File: config.mk
export PLATFORM = ihp-sg13g2
export DESIGN_NAME = shift_add_seq_ctrl
export DESIGN_NICKNAME = d
export VERILOG_FILES = /design/src/rtl/shift_add_seq_ctrl_pkg.sv /design/src/rtl/shift_add_seq_ctrl_step.sv /design/src/rtl/shift_add_seq_ctrl.sv
export SDC_FILE = /design/constraint.sdc
export NUM_CORES = 1
export LEC_CHECK = 0
export BUFFER_PORTS_ARGS = -buffer_cell sg13g2_buf_2
export CORE_MARGIN = 20
export CORE_UTILIZATION = 56
export CTS_CLUSTER_DIAMETER = 120
export DETAILED_ROUTE_END_ITERATION = 10
export HOLD_SLACK_MARGIN = 0.08
export PLACE_DENSITY = 0.79
export SYNTH_ARGS = -nofsm -noshare
export SYNTH_HDL_FRONTEND = slang
export SYNTH_SLANG_ARGS = --single-unit
File: constraint.sdc
create_clock -name clk -period 1.7 [get_ports clk]
set_clock_uncertainty 0.15 [all_clocks]
set_input_delay 0.255 -clock clk [delete_from_list [all_inputs] [get_ports clk]]
set_output_delay 0.255 -clock clk [all_outputs]
set_load 0.05 [all_outputs]
File: src/rtl/shift_add_seq_ctrl_pkg.sv
// Shared types and helpers for the sequential shift-add multiplier controller.
package shift_add_pkg;

  typedef enum logic [1:0] {
    ST_IDLE = 2'd0,
    ST_RUN  = 2'd1,
    ST_DONE = 2'd2
  } state_t;

  // Step counter width: enough bits to count 0..WIDTH-1.
  function automatic int cnt_w(input int width);
    return (width < 2) ? 1 : $clog2(width);
  endfunction

endpackage

File: src/rtl/shift_add_seq_ctrl_step.sv
// One combinational shift-add iteration: conditionally add mcand into the upper half,
// then shift right by one, keeping the carry as the new MSB.
module shift_add_step #(
  parameter int WIDTH = 4
) (
  input  logic [2*WIDTH-1:0] p,
  input  logic [WIDTH-1:0]   mcand,
  output logic [2*WIDTH-1:0] p_next
);

  logic [WIDTH-1:0] addend;
  logic [WIDTH:0]   sum;

  genvar gi;
  generate
    for (gi = 0; gi < WIDTH; gi++) begin : g_addend
      assign addend[gi] = mcand[gi] & p[0];
    end
  endgenerate

  assign sum    = {1'b0, p[2*WIDTH-1:WIDTH]} + {1'b0, addend};
  assign p_next = {sum, p[WIDTH-1:1]};

endmodule

File: src/rtl/shift_add_seq_ctrl.sv
// Sequential shift-add multiplier: accepts a/b over valid/ready, runs WIDTH steps,
// then presents the 2*WIDTH-bit product over valid/ready.
module shift_add_seq_ctrl
  import shift_add_pkg::*;
#(
  parameter int WIDTH = 4
) (
  input  logic               clk,
  input  logic               rst_n,
  input  logic               in_valid,
  output logic               in_ready,
  input  logic [WIDTH-1:0]   a,
  input  logic [WIDTH-1:0]   b,
  output logic               out_valid,
  input  logic               out_ready,
  output logic [2*WIDTH-1:0] product,
  output logic               busy
);

  localparam int              CNT_W    = cnt_w(WIDTH);
  localparam logic [CNT_W-1:0] CNT_LAST = CNT_W'(WIDTH - 1);

  state_t             state_reg, state_next;
  logic [CNT_W-1:0]   cnt_reg, cnt_next;
  logic [WIDTH-1:0]   mcand_reg, mcand_next;
  logic [2*WIDTH-1:0] p_reg, p_next, p_step;
  logic [2*WIDTH-1:0] product_reg, product_next;

  shift_add_step #(
    .WIDTH (WIDTH)
  ) u_step (
    .p      (p_reg),
    .mcand  (mcand_reg),
    .p_next (p_step)
  );

  always_ff @(posedge clk or negedge rst_n) begin
    if (!rst_n) begin
      state_reg   <= ST_IDLE;
      cnt_reg     <= '0;
      mcand_reg   <= '0;
      p_reg       <= '0;
      product_reg <= '0;
    end else begin
      state_reg   <= state_next;
      cnt_reg     <= cnt_next;
      mcand_reg   <= mcand_next;
      p_reg       <= p_next;
      product_reg <= product_next;
    end
  end

  always_comb begin
    state_next   = state_reg;
    cnt_next     = cnt_reg;
    mcand_next   = mcand_reg;
    p_next       = p_reg;
    product_next = product_reg;
    in_ready     = 1'b0;
    out_valid    = 1'b0;
    busy         = 1'b0;

    case (state_reg)
      ST_IDLE: begin
        in_ready = 1'b1;
        if (in_valid) begin
          mcand_next = a;
          p_next     = {{WIDTH{1'b0}}, b};
          cnt_next   = '0;
          state_next = ST_RUN;
        end
      end
      ST_RUN: begin
        busy     = 1'b1;
        p_next   = p_step;
        cnt_next = cnt_reg + CNT_W'(1);
        // Fixed latency: always WIDTH steps, product captured on the last one.
        if (cnt_reg == CNT_LAST) begin
          cnt_next     = '0;
          product_next = p_step;
          state_next   = ST_DONE;
        end
      end
      ST_DONE: begin
        out_valid = 1'b1;
        if (out_ready) begin
          state_next = ST_IDLE;
        end
      end
      default: begin
        state_next = ST_IDLE;
      end
    endcase
  end

  assign product = product_reg;

endmodule

* Word level (Yosys, flattened, before mapping)
Index checks and enable logic that the tools add are counted.
** Storage, ports and cells
- Bits in registers :: 24
- Input bits :: 12
- Output and inout bits :: 11
- Word-level logic and storage cells :: 35
** Cells by class
- Add/sub/neg operators :: 2
- Equal/unequal tests :: 6
- Mux-type cells :: 12
- Bitwise operators :: 4
- Reduce and logical (&&, ||, !) cells :: 6
** Operators by type and width (count)
- $pmux W8 S2 :: 1
- $mux W2 :: 5
- $mux W8 :: 1
- $ne A2 B2 Y1 const B :: 3
- $pmux W2 S3 :: 1
- $reduce_and A2 Y1 :: 3
- $add A4 B4 Y5 :: 1
- $and A1 B1 Y1 :: 4
- $eq A2 B2 Y1 const B :: 2
- $pmux W2 S2 :: 1
- $mux W1 :: 3
- $reduce_and A3 Y1 :: 1
- $add A2 B1 Y2 const B :: 1
- $eq A2 B1 Y1 const B :: 1
- $logic_not A2 Y1 :: 1
- $reduce_bool A2 Y1 :: 1

* Longest topological paths before layout
Gate-level depths: netlist (run 1).
- Depth in word-level cells :: 3
- Depth in mapped cells :: 8
- Depth with buffers taken out :: 7

* Modules after synthesis
From an unflattened synthesis (run 1), not the netlist that was laid out.
** Second synthesis, totals
- Cells, all modules :: 112
- Area total of the unflattened synthesis :: 2151.8 um^2
** By module, submodules not included
- shift_add_seq_ctrl :: instances 1, cells each 80, area each 1825.3 um^2, seq. area each 1175.7 um^2
- shift_add_step :: instances 1, cells each 32, area each 326.6 um^2, seq. area each 0.0 um^2

* Worst setup path after synthesis (run 1)
Ideal clock, no wire load.
- Kind :: register to register
- Start :: reg state_reg[1]
- End :: reg product_reg[6] (netlist: product[6])
- Library setup time :: 0.126 ns
- Data arrival time :: 1.007 ns
- Data required time :: 1.424 ns
- Path slack :: 0.417 ns
- Stages on the path, launching flop included :: 9
- Buffers on the path :: 1
- Period minus slack after synthesis :: 1.283 ns
- Path through :: dfrbpq_1 -> inv_4 -> nand2_2 -> inv_4 -> and3_1 -> buf_8 -> and4_1 -> and3_1 -> nor4_1
** On the way
- Cells in the longest elaborated chain, start to end :: 2
** RTL lines
- from (decl) :: line shift_add_seq_ctrl.sv:23 : state_t state_reg, state_next;
- from (signal assigned) :: line shift_add_seq_ctrl.sv:45 : state_reg <= state_next;
- $eq A2 B1 Y1 :: line shift_add_seq_ctrl.sv:63 : case (state_reg)
- $reduce_and A2 Y1 (no line)
- to (signal assigned) :: line shift_add_seq_ctrl.sv:49 : product_reg <= product_next;
- to (decl) :: line shift_add_seq_ctrl.sv:27 : logic [2*WIDTH-1:0] product_reg, product_next;
No other way between the ends.
A chain may end at the register's enable or synchronous reset.

* Worst setup path in the final report (run 1)
- Start :: reg p_reg[4]
- End :: reg product_reg[6] (netlist: product[6])
** On the way
- Cells in the longest elaborated chain, start to end :: 1
** RTL lines
- from (decl) :: line shift_add_seq_ctrl.sv:26 : logic [2*WIDTH-1:0] p_reg, p_next, p_step;
- from (signal assigned) :: line shift_add_seq_ctrl.sv:48 : p_reg <= p_next;
- $add A4 B4 Y5 :: line shift_add_seq_ctrl_step.sv:21 : assign sum = {1'b0, p[2*WIDTH-1:WIDTH]} + {1'b0, addend};
No other way between the ends.

==> results of run 1 <==
where the power goes:
group	internal [mW]	switching (mW)
registers	1.11	0.168
clock network	0.0591	0.118
logic	0.348	0.588
worst paths after layout:
path                                        start  slack, ns                     end
min in group asynchronous                   rst_n       0.12  product[4]$_DFFE_PN0P_
setup reg to reg             p_reg[4]$_DFFE_PN0P_       0.35  product[6]$_DFFE_PN0P_
setup / recovery             p_reg[4]$_DFFE_PN0P_       0.35  product[6]$_DFFE_PN0P_
hold / removal                               b[2]       0.11    p_reg[2]$_DFFE_PN0P_
max in group asynchronous                   rst_n       0.97  product[0]$_DFFE_PN0P_
hold reg to reg            product[5]$_DFFE_PN0P_       0.16  product[5]$_DFFE_PN0P_
cells in the final DEF (no fill, tap or decap):
master,n
a21o_1,2
a21oi_1,7
a21oi_2,1
a221oi_1,3
a22oi_1,8
and2_1,2
and3_1,3
and4_1,1
buf_1,10
buf_2,27
dfrbpq_1,24
dlygate4sd3_1,5
inv_1,4
inv_4,2
mux2_1,7
nand2_1,18
nand2_2,1
nand2b_1,4
nand3_1,4
nand3b_1,2
nand4_1,4
nor2_1,9
nor2b_1,5
nor3_1,1
nor4_1,1
o21ai_1,15
or2_1,2
or3_1,2
xnor2_1,1
xor2_1,3
cells by family (layout without fill, tap and decap cells):
family	Yosys count	after routing
AND/OR/NAND/NOR	59	59
buffers and inverters	14	48
multiplexers	7	7
AO/OA/AOI/OAI	36	36
flip-flops	24	24
XOR/XNOR	4	4
per-layer routing:
layer / up-vias / global-route usage, % / wire, microns / part of all wire [%]
Metal5: - / 0 / 0 / 0
Metal4: 0 / 0 / 185 / 4.3
Metal3: 44 / 8.47 / 1790 / 41
Metal2: 544 / 15.8 / 2380 / 55
Metal1: 596 / - / - / -
critical path: cells and delay by family (launching register included):
family,cells,cell delay [ns]
compound gates,4,0.62
simple gates,1,0.18
flops,1,0.25
metrics by stage:
step	std cells	area, sq um	hold WS [ns]	setup slack, ns
6_report	178	2700	0.112	0.352
5_1_grt	178	2700	0.109	0.292
4_1_cts	176	2670	0.0802	0.377
3_5_place_dp	168	2570	0.145	0.401
3_3_place_gp	168	2570	0.141	0.434
2_1_floorplan	144	2380	0.151	0.417
layout make-up:
cell class / count / area (sq um)
Sequential cell: 24 / 1180
Multi-Input combinational cell: 106 / 1080
Inverter: 6 / 43.5
Fill cell: 199 / 1220
Timing Repair Buffer: 37 / 354
Clock buffer: 5 / 45.4
==> summary.txt, run 1 <==
Status
  – Status: completed

Logic synthesis
  – Syn nets: 156
  – Synthesized-area fraction occupied by and/or/nand/nor cells: 22.2%
  – Most area-hungry cell type in the Yosys netlist: dfrbpq_1
  – Post-synthesis compound-gate area fraction: 15.5%
  – Top_reg_cell synth: dfrbpq_1
  – Seq/Total Area, Yosys: 49.4%
  – Post-synthesis cell type count: 30
  – Synth top area cells: dfrbpq_1, o21ai_1, nand2_1
  – Largest family of logic cells by synthesized area: simple AND/OR/NAND/NOR gates
  – Mapped Area: 2380 sq um
  – Multiplexer share of the synthesized area: 5.34%
  – Mapped Cells: 144
  – Avg Synthesized Cell Area: 16.5 sq um
  – Synth top area share: 49.4%
  – Post-synthesis xor/xnor area fraction: ~2.4%
  – Top-count cell post-synth: dfrbpq_1
  – Post-synth top cells: dfrbpq_1, nand2_1, o21ai_1, nor2_1, a22oi_1
  – FF+latch count, synth: 24
  – YS warnings: 1

STA
  – Fin crit period: 1.35 ns
  – Max-fanout violation count: 0
  – Final Setup Violations: 0
  – Tcrit/Tclk final: 79.3%
  – Slew @ Worst Pin: 0.507 ns
  – Max Clk Rate: 742 MHz
  – Normalized max-slew margin: 79.8%
  – Setup tns final: 0 ns
  – Fin. Hold Viols: 0
  – Final Max Slew Viols: 0
  – Unrepaired setup endpoints after global routing: no

Die
  – Area of the core: 3920 sq um
  – Die W: 105 microns
  – Die Area: approximately 11000 sq um
  – Num ports: 23
  – Die H: 105 microns
  – Taps Inserted: 0
  – Num rows: 16
  – Starting Density: 60.7%

Layout
  – Layout Area Growth over Synthesis: 13.5%
  – # diodes: 0
  – Fin util: 68.9%
  – Fraction of layout cells with a size suffix above 1: 17.4%
  – Number of nets in the layout: 192

Drt
  – Wire length per cell: 24.4 microns
  – Via density: 6.65
  – Drt drc: 0
  – Post-Route WL: 4350 microns
  – First drt pass iteration count: 4
  – Detailed-route via count: 1184
  – Number of DRC markers in iteration 0: 86
  – Routed Antenna Nets: 0

Global route
  – Global Route Usage Sum: 5.81%
  – Initial antenna violation count: 0
  – GRT overflow: 0
  – Vias in the first global route: 1131
  – First-pass GRT wire length: 6990 microns
  – Largest net degree at the start of global routing: 9

Clocking
  – Htree depth: 2
  – CTS Buf Count: 5
  – Clock buffer depth: 2
  – CTS clk-pin slew, worst paths: about 0.070 ns
  – Post-CTS resize count: 0
  – Worst-skew pair later-pin latency: 0.20 ns
  – Sink Count: 24
  – TritonCTS clock tree: done
  – CTS root buf: buf_2
  – Setup bufs post-CTS: 0
  – Cts-stage hold buffer count: 3

Worst setup path
  – Crit path largest cell delay: 0.25 ns
  – Reg2Reg Depth: 5
  – CP max-delay cell: dfrbpq_1
  – Worst Path Arrival: approximately 1.3 ns
  – Critical path launch point type: flip-flop
  – Crit path kind: flip-flop to flip-flop
  – Crit path capture type: flip-flop
  – Critical path required time: 1.61 ns
  – Max Fanout on Critical Path: 5
  – Cell chain of the critical path: a21o_1 > a21oi_2 > o21ai_1 > a221oi_1 > nor4_1

Hold path
  – Hold Path Cell Cnt: 3
  – Hold WC Path Type: primary input to flip-flop

Placement
  – Routability cong.: 0.488
  – Port Buffer Count: 22
  – Final HPWL DP: around 3300 microns

Power
  – PwrDens: between 800 and 900 nW/um^2
  – Worst VDD drop: 5.93 mV
  – Leakage: 89.8 nW
  – Total power: 2.39 mW

Run
  – Maxcap violations: 0
Power figures use the tool's default switching activity.
==> run 2, diff against run 1 <==
- clock period: 1.7 -> 1.33 ns (I/O delays scaled with it)
==> run 2 against run 1 <==
Register-to-register slack lost 0.27 ns; critical path depth increased by 1; via count hardly changed; critical path type is now primary input to flip-flop; largest cell class unchanged; largest power group unchanged.
==> summary.txt, run 2 (same netlist as run 1, synthesis figures left out) <==
Power
  – Switch share: 36.3% (was 36.6%)
  – Sequential power share: 52.6% (was 53.5%)
  – Int Pwr: 1.96 mW (was 1.52 mW)
  – Part of the power in combinational logic: 40.2% (was 39.1%)
  – Leakage: 87.0 nW (was 89.8 nW)
  – Clock share of power: 7.2% (was 7.4%)
  – PwrDens: 1100 nW/um^2 (was 885 nW/um^2)
  – Sw power: 1.12 mW (was 0.874 mW)
  – Worst VDD drop: 10.3 mV (was 5.93 mV)

STA
  – Final Setup Violations: 0 (unchanged)
  – Tcrit/Tclk final: 94.5%
  – Normalized max-slew margin: 90.3% (was 79.8%)
  – Max Clk Rate: approximately 800 MHz
  – Slew @ Worst Pin: 0.243 ns (was 0.507 ns)
  – Setup ws final: 0.0729 ns (was 0.352 ns)
  – Max-fanout violation count: 0 (unchanged)
  – Fin crit period: 1.26 ns
  – Hold WS: 0.125 ns (was 0.112 ns)
  – Setup tns final: 0 ns (unchanged)
  – Final Max Slew Viols: 0 (unchanged)
  – Fin. Hold Viols: 0 (unchanged)

Die
  – Die Area: 11100 sq um (unchanged)
  – Num rows: 16 (unchanged)
  – Die H: 105 microns (unchanged)
  – Area of the core: 3920 sq um (unchanged)
  – Num ports: 23 (unchanged)
  – Die W: 105 microns (unchanged)
  – Starting Density: 60.7% (unchanged)
  – Taps Inserted: 0 (unchanged)

Status
  – Status: completed (unchanged)

Worst setup path
  – FF-to-FF End: p_reg[7]$_DFFE_PN0P_ (was product[6]$_DFFE_PN0P_)
  – Critical path required time: 1.28 ns (was 1.61 ns)
  – WP buf/inv: 4 (was 0)
  – Crit path largest cell delay: 0.34 ns (was 0.25 ns)
  – RR Startpoint: mcand_reg[0]$_DFFE_PN0P_ (was p_reg[4]$_DFFE_PN0P_)
  – Critical path launch point type: primary input (was flip-flop)
  – Worst Path Arrival: 1.20 ns (was 1.26 ns)
  – Cell chain of the critical path: dlygate4sd3_1 > buf_2 > inv_1 > nor3_1 > buf_1 > mux2_1 (was a21o_1 > a21oi_2 > o21ai_1 > a221oi_1 > nor4_1)
  – CP delay by family, top: buffers and inverters (was compound AO/OA/AOI/OAI gates)
  – Crit path kind: primary input to flip-flop (was flip-flop to flip-flop)
  – Crit path capture type: flip-flop (unchanged)
  – CP max-delay cell: dlygate4sd3_1 (was dfrbpq_1)
  – Reg2Reg Depth: 6 (was 5)
  – R2r setup slk: 0.08 ns (was 0.35 ns)
  – Max Fanout on Critical Path: 5 (unchanged)

Clocking
  – Sink Count: 24 (unchanged)
  – Htree depth: 2 (unchanged)
  – Clock buffer depth: 2 (unchanged)
  – Worst-skew pair later-pin latency: 0.21 ns (was 0.20 ns)
  – CTS Buf Count: 5 (unchanged)
  – CTS clk-pin slew, worst paths: 0.07 ns (about the same)
  – CTS root buf: buf_2 (unchanged)
  – TritonCTS clock tree: done (unchanged)

Global route
  – First-pass GRT wire length: 7320 microns (was 6990 microns)
  – Global Route Usage Sum: 6.10% (was 5.81%)
  – Vias in the first global route: 1173 (was 1131)
  – GRT overflow: 0 (unchanged)
  – Largest net degree at the start of global routing: 9 (unchanged)
  – Initial antenna violation count: 0 (unchanged)

Drt
  – Detailed-route via count: 1183 (was 1184)
  – Routed Antenna Nets: 0 (unchanged)
  – Drt drc: 0 (unchanged)
  – Number of DRC markers in iteration 0: 78 (was 86)
  – Wire length per cell: 23.7 microns (was 24.4 microns)
  – Via density: 6.29 (was 6.65)
  – Post-Route WL: 4450 microns (was 4350 microns)
  – Metal4 wire length: 177 microns (was 185 microns)
  – Metal2 Routed Length: 2480 microns (was 2380 microns)
  – First drt pass iteration count: 4 (unchanged)
  – WL Metal3: 1780 microns (was 1790 microns)

Layout
  – Fraction of layout cells with a size suffix above 1: 17.0% (was 17.4%)
  – Most common cell after layout, fill and taps aside: buf_2 (unchanged)
  – Layout Area Growth over Synthesis: 18.1% (was 13.5%)
  – # diodes: 0 (unchanged)
  – Final cell count without fillers: 188 (was 178)
  – Number of nets in the layout: 202 (was 192)
  – Commonest non-fill, non-tap cells in the layout: buf_2, dfrbpq_1, nand2_1, buf_1, o21ai_1 (was buf_2, dfrbpq_1, nand2_1, o21ai_1, buf_1)

Placement
  – Dpl cells: 173 (was 168)
  – Worst slack, placed: 0.0820 ns (was 0.401 ns)
  – Routability cong.: 0.478 (was 0.488)
  – Final HPWL DP: 3390 microns (was 3320 microns)
  – Port Buffer Count: 22 (unchanged)

Hold path
  – Worst hold start: b[0] (was b[2])
  – Hold Crit Endpoint: p_reg[0]$_DFFE_PN0P_ (was p_reg[2]$_DFFE_PN0P_)
  – Hold Path Cell Cnt: 4 (was 3)
  – Hold WC Path Type: primary input to flip-flop (unchanged)

Run
  – Maxcap violations: 0 (unchanged)
run 2: final cells by class:
type                            count  area, sq um
Inverter                            6         43.5
Multi-Input combinational cell    106         1080
Timing Repair Buffer               47          463
Sequential cell                    24         1180
Clock buffer                        5         45.4
Fill cell                         180         1110
run 2: power by group through the flow:
stage	clock network, mW	logic (mW)	registers, mW
final	0.221	1.24	1.62
after global routing	0.250	1.36	1.65
after floorplan	0	0.755	1.75
after detailed placement	0	1.21	1.64
after CTS	0.230	1.24	1.62
after global placement	0	1.18	1.63
run 2: routing by layer:
layer	vias up	global-route usage, %	share of wire [%]
Metal3	37	9.23	40
Metal1	616	-	-
Metal5	-	0	0.18
Metal4	2	0	4.0
Metal2	528	16.1	56
run 2: worst max path at each step:
stage                                     to                      from  cells past startpoint
finish              mcand_reg[0]$_DFFE_PN0P_                  in_valid                      6
global route            p_reg[7]$_DFFE_PN0P_  mcand_reg[0]$_DFFE_PN0P_                      6
CTS                   product[6]$_DFFE_PN0P_      p_reg[4]$_DFFE_PN0P_                      5
detailed placement    product[6]$_DFFE_PN0P_      p_reg[4]$_DFFE_PN0P_                      5
global placement      product[6]$_DFFE_PN0P_      p_reg[4]$_DFFE_PN0P_                      5
floorplan             product[6]$_DFFE_PN0P_  state_reg[1]$_DFFE_PN0P_                      8
run 2: metrics by stage:
stage / instance area, sq um / utilization, % / total power [mW]
CTS: 2790 / 71.1 / 3.08
detailed placement: 2610 / 66.6 / 2.85
finish: 2810 / 71.8 / 3.08
global route: 2810 / 71.8 / 3.27
floorplan: 2380 / - / 2.51
global placement: 2610 / 66.6 / 2.81
run 2: repair_timing:
action,in CTS,in global routing
hold buffers,8,1
setup buffers,0,1
endpoints found under the setup margin,0,1
hold endpoints to repair,8,2
resized for setup,0,1
run 2: worst min-delay path, stage by stage:
cell     delay (ns)
buf_2          0.06
nor2b_1        0.07
a22oi_1        0.07
o21ai_1        0.06
==> run 3, diff against run 2 <==
- CORE_UTILIZATION: 56 -> 58
- CTS_BUF_LIST: not set -> sg13g2_buf_2 sg13g2_buf_4 sg13g2_buf_8
- GPL_ROUTABILITY_DRIVEN: not set -> 1
- PLACE_DENSITY: 0.79 -> 0.81
==> run 3 against run 2 <==
Combinational power grew 3%; hold slack gained 0.0019 ns; wire length grew 1.8%; die area shrank 2.1%; clock power shrank 3%; cell count grew 2.1%; maximum frequency shrank 2.0%; register-to-register slack is essentially flat; core utilization grew 1.8 points; critical path type unchanged; largest power group unchanged.
==> summary.txt, run 3 (same netlist as run 1, synthesis figures left out) <==
Hold path
  – Hold WC Path Type: primary input to flip-flop (unchanged)
  – Hold Path Cell Cnt: 4 (unchanged)
  – Worst hold start: b[3] (was b[0])

Layout
  – # diodes: 0 (unchanged)
  – Area occupied by multi-input gates: 1080 sq um (unchanged)
  – Commonest non-fill, non-tap cells in the layout: buf_2, dfrbpq_1, buf_1, nand2_1, o21ai_1 (was buf_2, dfrbpq_1, nand2_1, buf_1, o21ai_1)
  – Most common cell after layout, fill and taps aside: buf_2 (unchanged)
  – Fraction of layout cells with a size suffix above 1: 17.2% (was 17.0%)
  – Fin area: 2840 sq um (was 2810 sq um)
  – Layout Area Growth over Synthesis: 19.4% (was 18.1%)
  – Final cell count without fillers: 192 (was 188)
  – Storage cell area: 1180 sq um (unchanged)
  – Fill cells: 180 (unchanged)
  – Number of nets in the layout: 206 (was 202)

Drt
  – Wire length per cell: 23.6 microns (was 23.7 microns)
  – Number of DRC markers in iteration 0: 82 (was 78)
  – Via density: 6.20 (was 6.29)
  – Post-Route WL: 4530 microns (was 4450 microns)
  – Drt drc: 0 (unchanged)
  – Detailed-route via count: 1191 (was 1183)
  – Routed Antenna Nets: 0 (unchanged)
  – First drt pass iteration count: 4 (unchanged)

Die
  – Area of the core: 3860 sq um (was 3920 sq um)
  – Die W: 104 microns (was 105 microns)
  – Die Area: 10800 sq um (was 11100 sq um)
  – Starting Density: 61.7% (was 60.7%)
  – Num ports: 23 (unchanged)
  – Taps Inserted: 0 (unchanged)
  – Num rows: 16 (unchanged)
  – Die H: 104 microns (was 105 microns)

Worst setup path
  – Critical path required time: 1.24 ns (was 1.28 ns)
  – Max Fanout on Critical Path: 5 (unchanged)
  – RR Startpoint: mcand_reg[0]$_DFFE_PN0P_ (unchanged)
  – Crit path kind: primary input to flip-flop (unchanged)
  – Critical path launch point type: primary input (unchanged)
  – Worst Path Arrival: 1.19 ns (was 1.20 ns)
  – Critical Path Start: in_valid (unchanged)
  – Crit path capture type: flip-flop (unchanged)
  – Reg2Reg Depth: 6 (unchanged)

Clocking
  – Htree depth: 2 (unchanged)
  – CTS Buf Count: 5 (unchanged)
  – CTS root buf: buf_2 (unchanged)
  – Clock buffer depth: 2 (unchanged)
  – TritonCTS clock tree: done (unchanged)
  – Sink Count: 24 (unchanged)
  – CTS clk-pin slew, worst paths: 0.07 ns (about the same)
  – Worst-skew pair later-pin latency: 0.20 ns (was 0.21 ns)

Power
  – Sw power: 1.13 mW (was 1.12 mW)
  – Int Pwr: 1.98 mW (was 1.96 mW)
  – Worst VDD drop: 6.81 mV (was 10.3 mV)
  – Clock share of power: 6.9% (was 7.2%)
  – Sequential power share: 51.9% (was 52.6%)
  – Part of the power in combinational logic: 41.2% (was 40.2%)
  – Switch share: 36.3% (about the same)
  – Leakage: 80.8 nW (was 87.0 nW)
  – PwrDens: 1100 nW/um^2 (about the same)
  – Total power: 3.12 mW (was 3.08 mW)

STA
  – Slew @ Worst Pin: 0.266 ns (was 0.243 ns)
  – Setup ws final: 0.0467 ns (was 0.0729 ns)
  – Fin crit period: 1.28 ns (was 1.26 ns)
  – Hold WS: 0.127 ns (was 0.125 ns)
  – Fin. Hold Viols: 0 (unchanged)
  – Max-fanout violation count: 0 (unchanged)
  – Final Max Slew Viols: 0 (unchanged)
  – Max Clk Rate: 779 MHz (was 795 MHz)
  – Normalized max-slew margin: 89.4% (was 90.3%)
  – Final Setup Violations: 0 (unchanged)
  – Tcrit/Tclk final: 96.5% (was 94.5%)

Global route
  – Largest net degree at the start of global routing: 9 (unchanged)
  – Global Route Usage Sum: 6.16% (was 6.10%)
  – First-pass GRT wire length: 7310 microns (was 7320 microns)
  – Initial antenna violation count: 0 (unchanged)
  – GRT overflow: 0 (unchanged)
  – Vias in the first global route: 1174 (was 1173)

Run
  – Maxcap violations: 0 (unchanged)

Placement
  – Routability cong.: 0.507 (was 0.478)
  – Final HPWL DP: 3380 microns (was 3390 microns)
  – Port Buffer Count: 22 (unchanged)
  – Area after DPL: 2610 sq um (unchanged)
  – Worst slack, placed: 0.0816 ns (was 0.0820 ns)
  – Dpl cells: 173 (unchanged)

Status
  – Status: completed (unchanged)
## run 3: changes by cell type in the layout (fill, tap and decap cells not counted), sizes merged
cell,change
buf,+4
## run 3: worst paths after layout
| path | to | slack, ns |
|---|---|---|
| setup / recovery | cnt_reg[0]$_DFFE_PN0P_ | 0.05 |
| hold / removal | p_reg[3]$_DFFE_PN0P_ | 0.13 |
| setup reg to reg | p_reg[7]$_DFFE_PN0P_ | 0.07 |
| hold reg to reg | product[5]$_DFFE_PN0P_ | 0.16 |
| max in group asynchronous | product[7]$_DFFE_PN0P_ | 0.28 |
| min in group asynchronous | product[2]$_DFFE_PN0P_ | 0.44 |
## run 3: per-stage QoR
step | util [%] | setup TNS [ns]
6_report | 73.6 | 0
5_1_grt | 73.6 | -0.0915
4_1_cts | 72.6 | 0
3_5_place_dp | 67.6 | 0
3_3_place_gp | 67.6 | 0
2_1_floorplan | - | 0
## run 3: layout make-up
type | count | area share (%)
sequential | 24 | 41.4
multi-input combinational | 106 | 38.1
inverter | 6 | 1.53
timing repair buffer | 51 | 17.3
clock buffer | 5 | 1.60
## run 3: power by group through the flow
| stage | Clock (mW) | Combinational, mW | Sequential [mW] |
|---|---|---|---|
| 6_report | 0.215 | 1.28 | 1.62 |
| 5_1_grt | 0.243 | 1.41 | 1.65 |
| 4_1_cts | 0.221 | 1.25 | 1.62 |
| 3_5_place_dp | 0 | 1.21 | 1.64 |
| 3_3_place_gp | 0 | 1.19 | 1.62 |
| 2_1_floorplan | 0 | 0.755 | 1.75 |
## run 3: repair_timing
action | in CTS | in global routing
endpoints found under the hold margin | 12 | 0
hold buffers | 9 | 0
resized for setup | 0 | 2
setup buffers | 0 | 5
setup endpoints to repair | 0 | 1
## run 3: critical path, cell delays in order
cell and delay (ns):
dlygate4sd3_1 0.36, buf_2 0.09, o21ai_1 0.23, buf_1 0.19, nand2_1 0.07, o21ai_1 0.05
## run 3: per-layer routing
layer	part of all wire, %	vias up	track usage [%]	wire, microns
Metal5	0	-	0	0
Metal3	41	42	9.01	1840
Metal1	-	626	-	-
Metal2	55	523	16.7	2490
Metal4	4.7	0	0	211
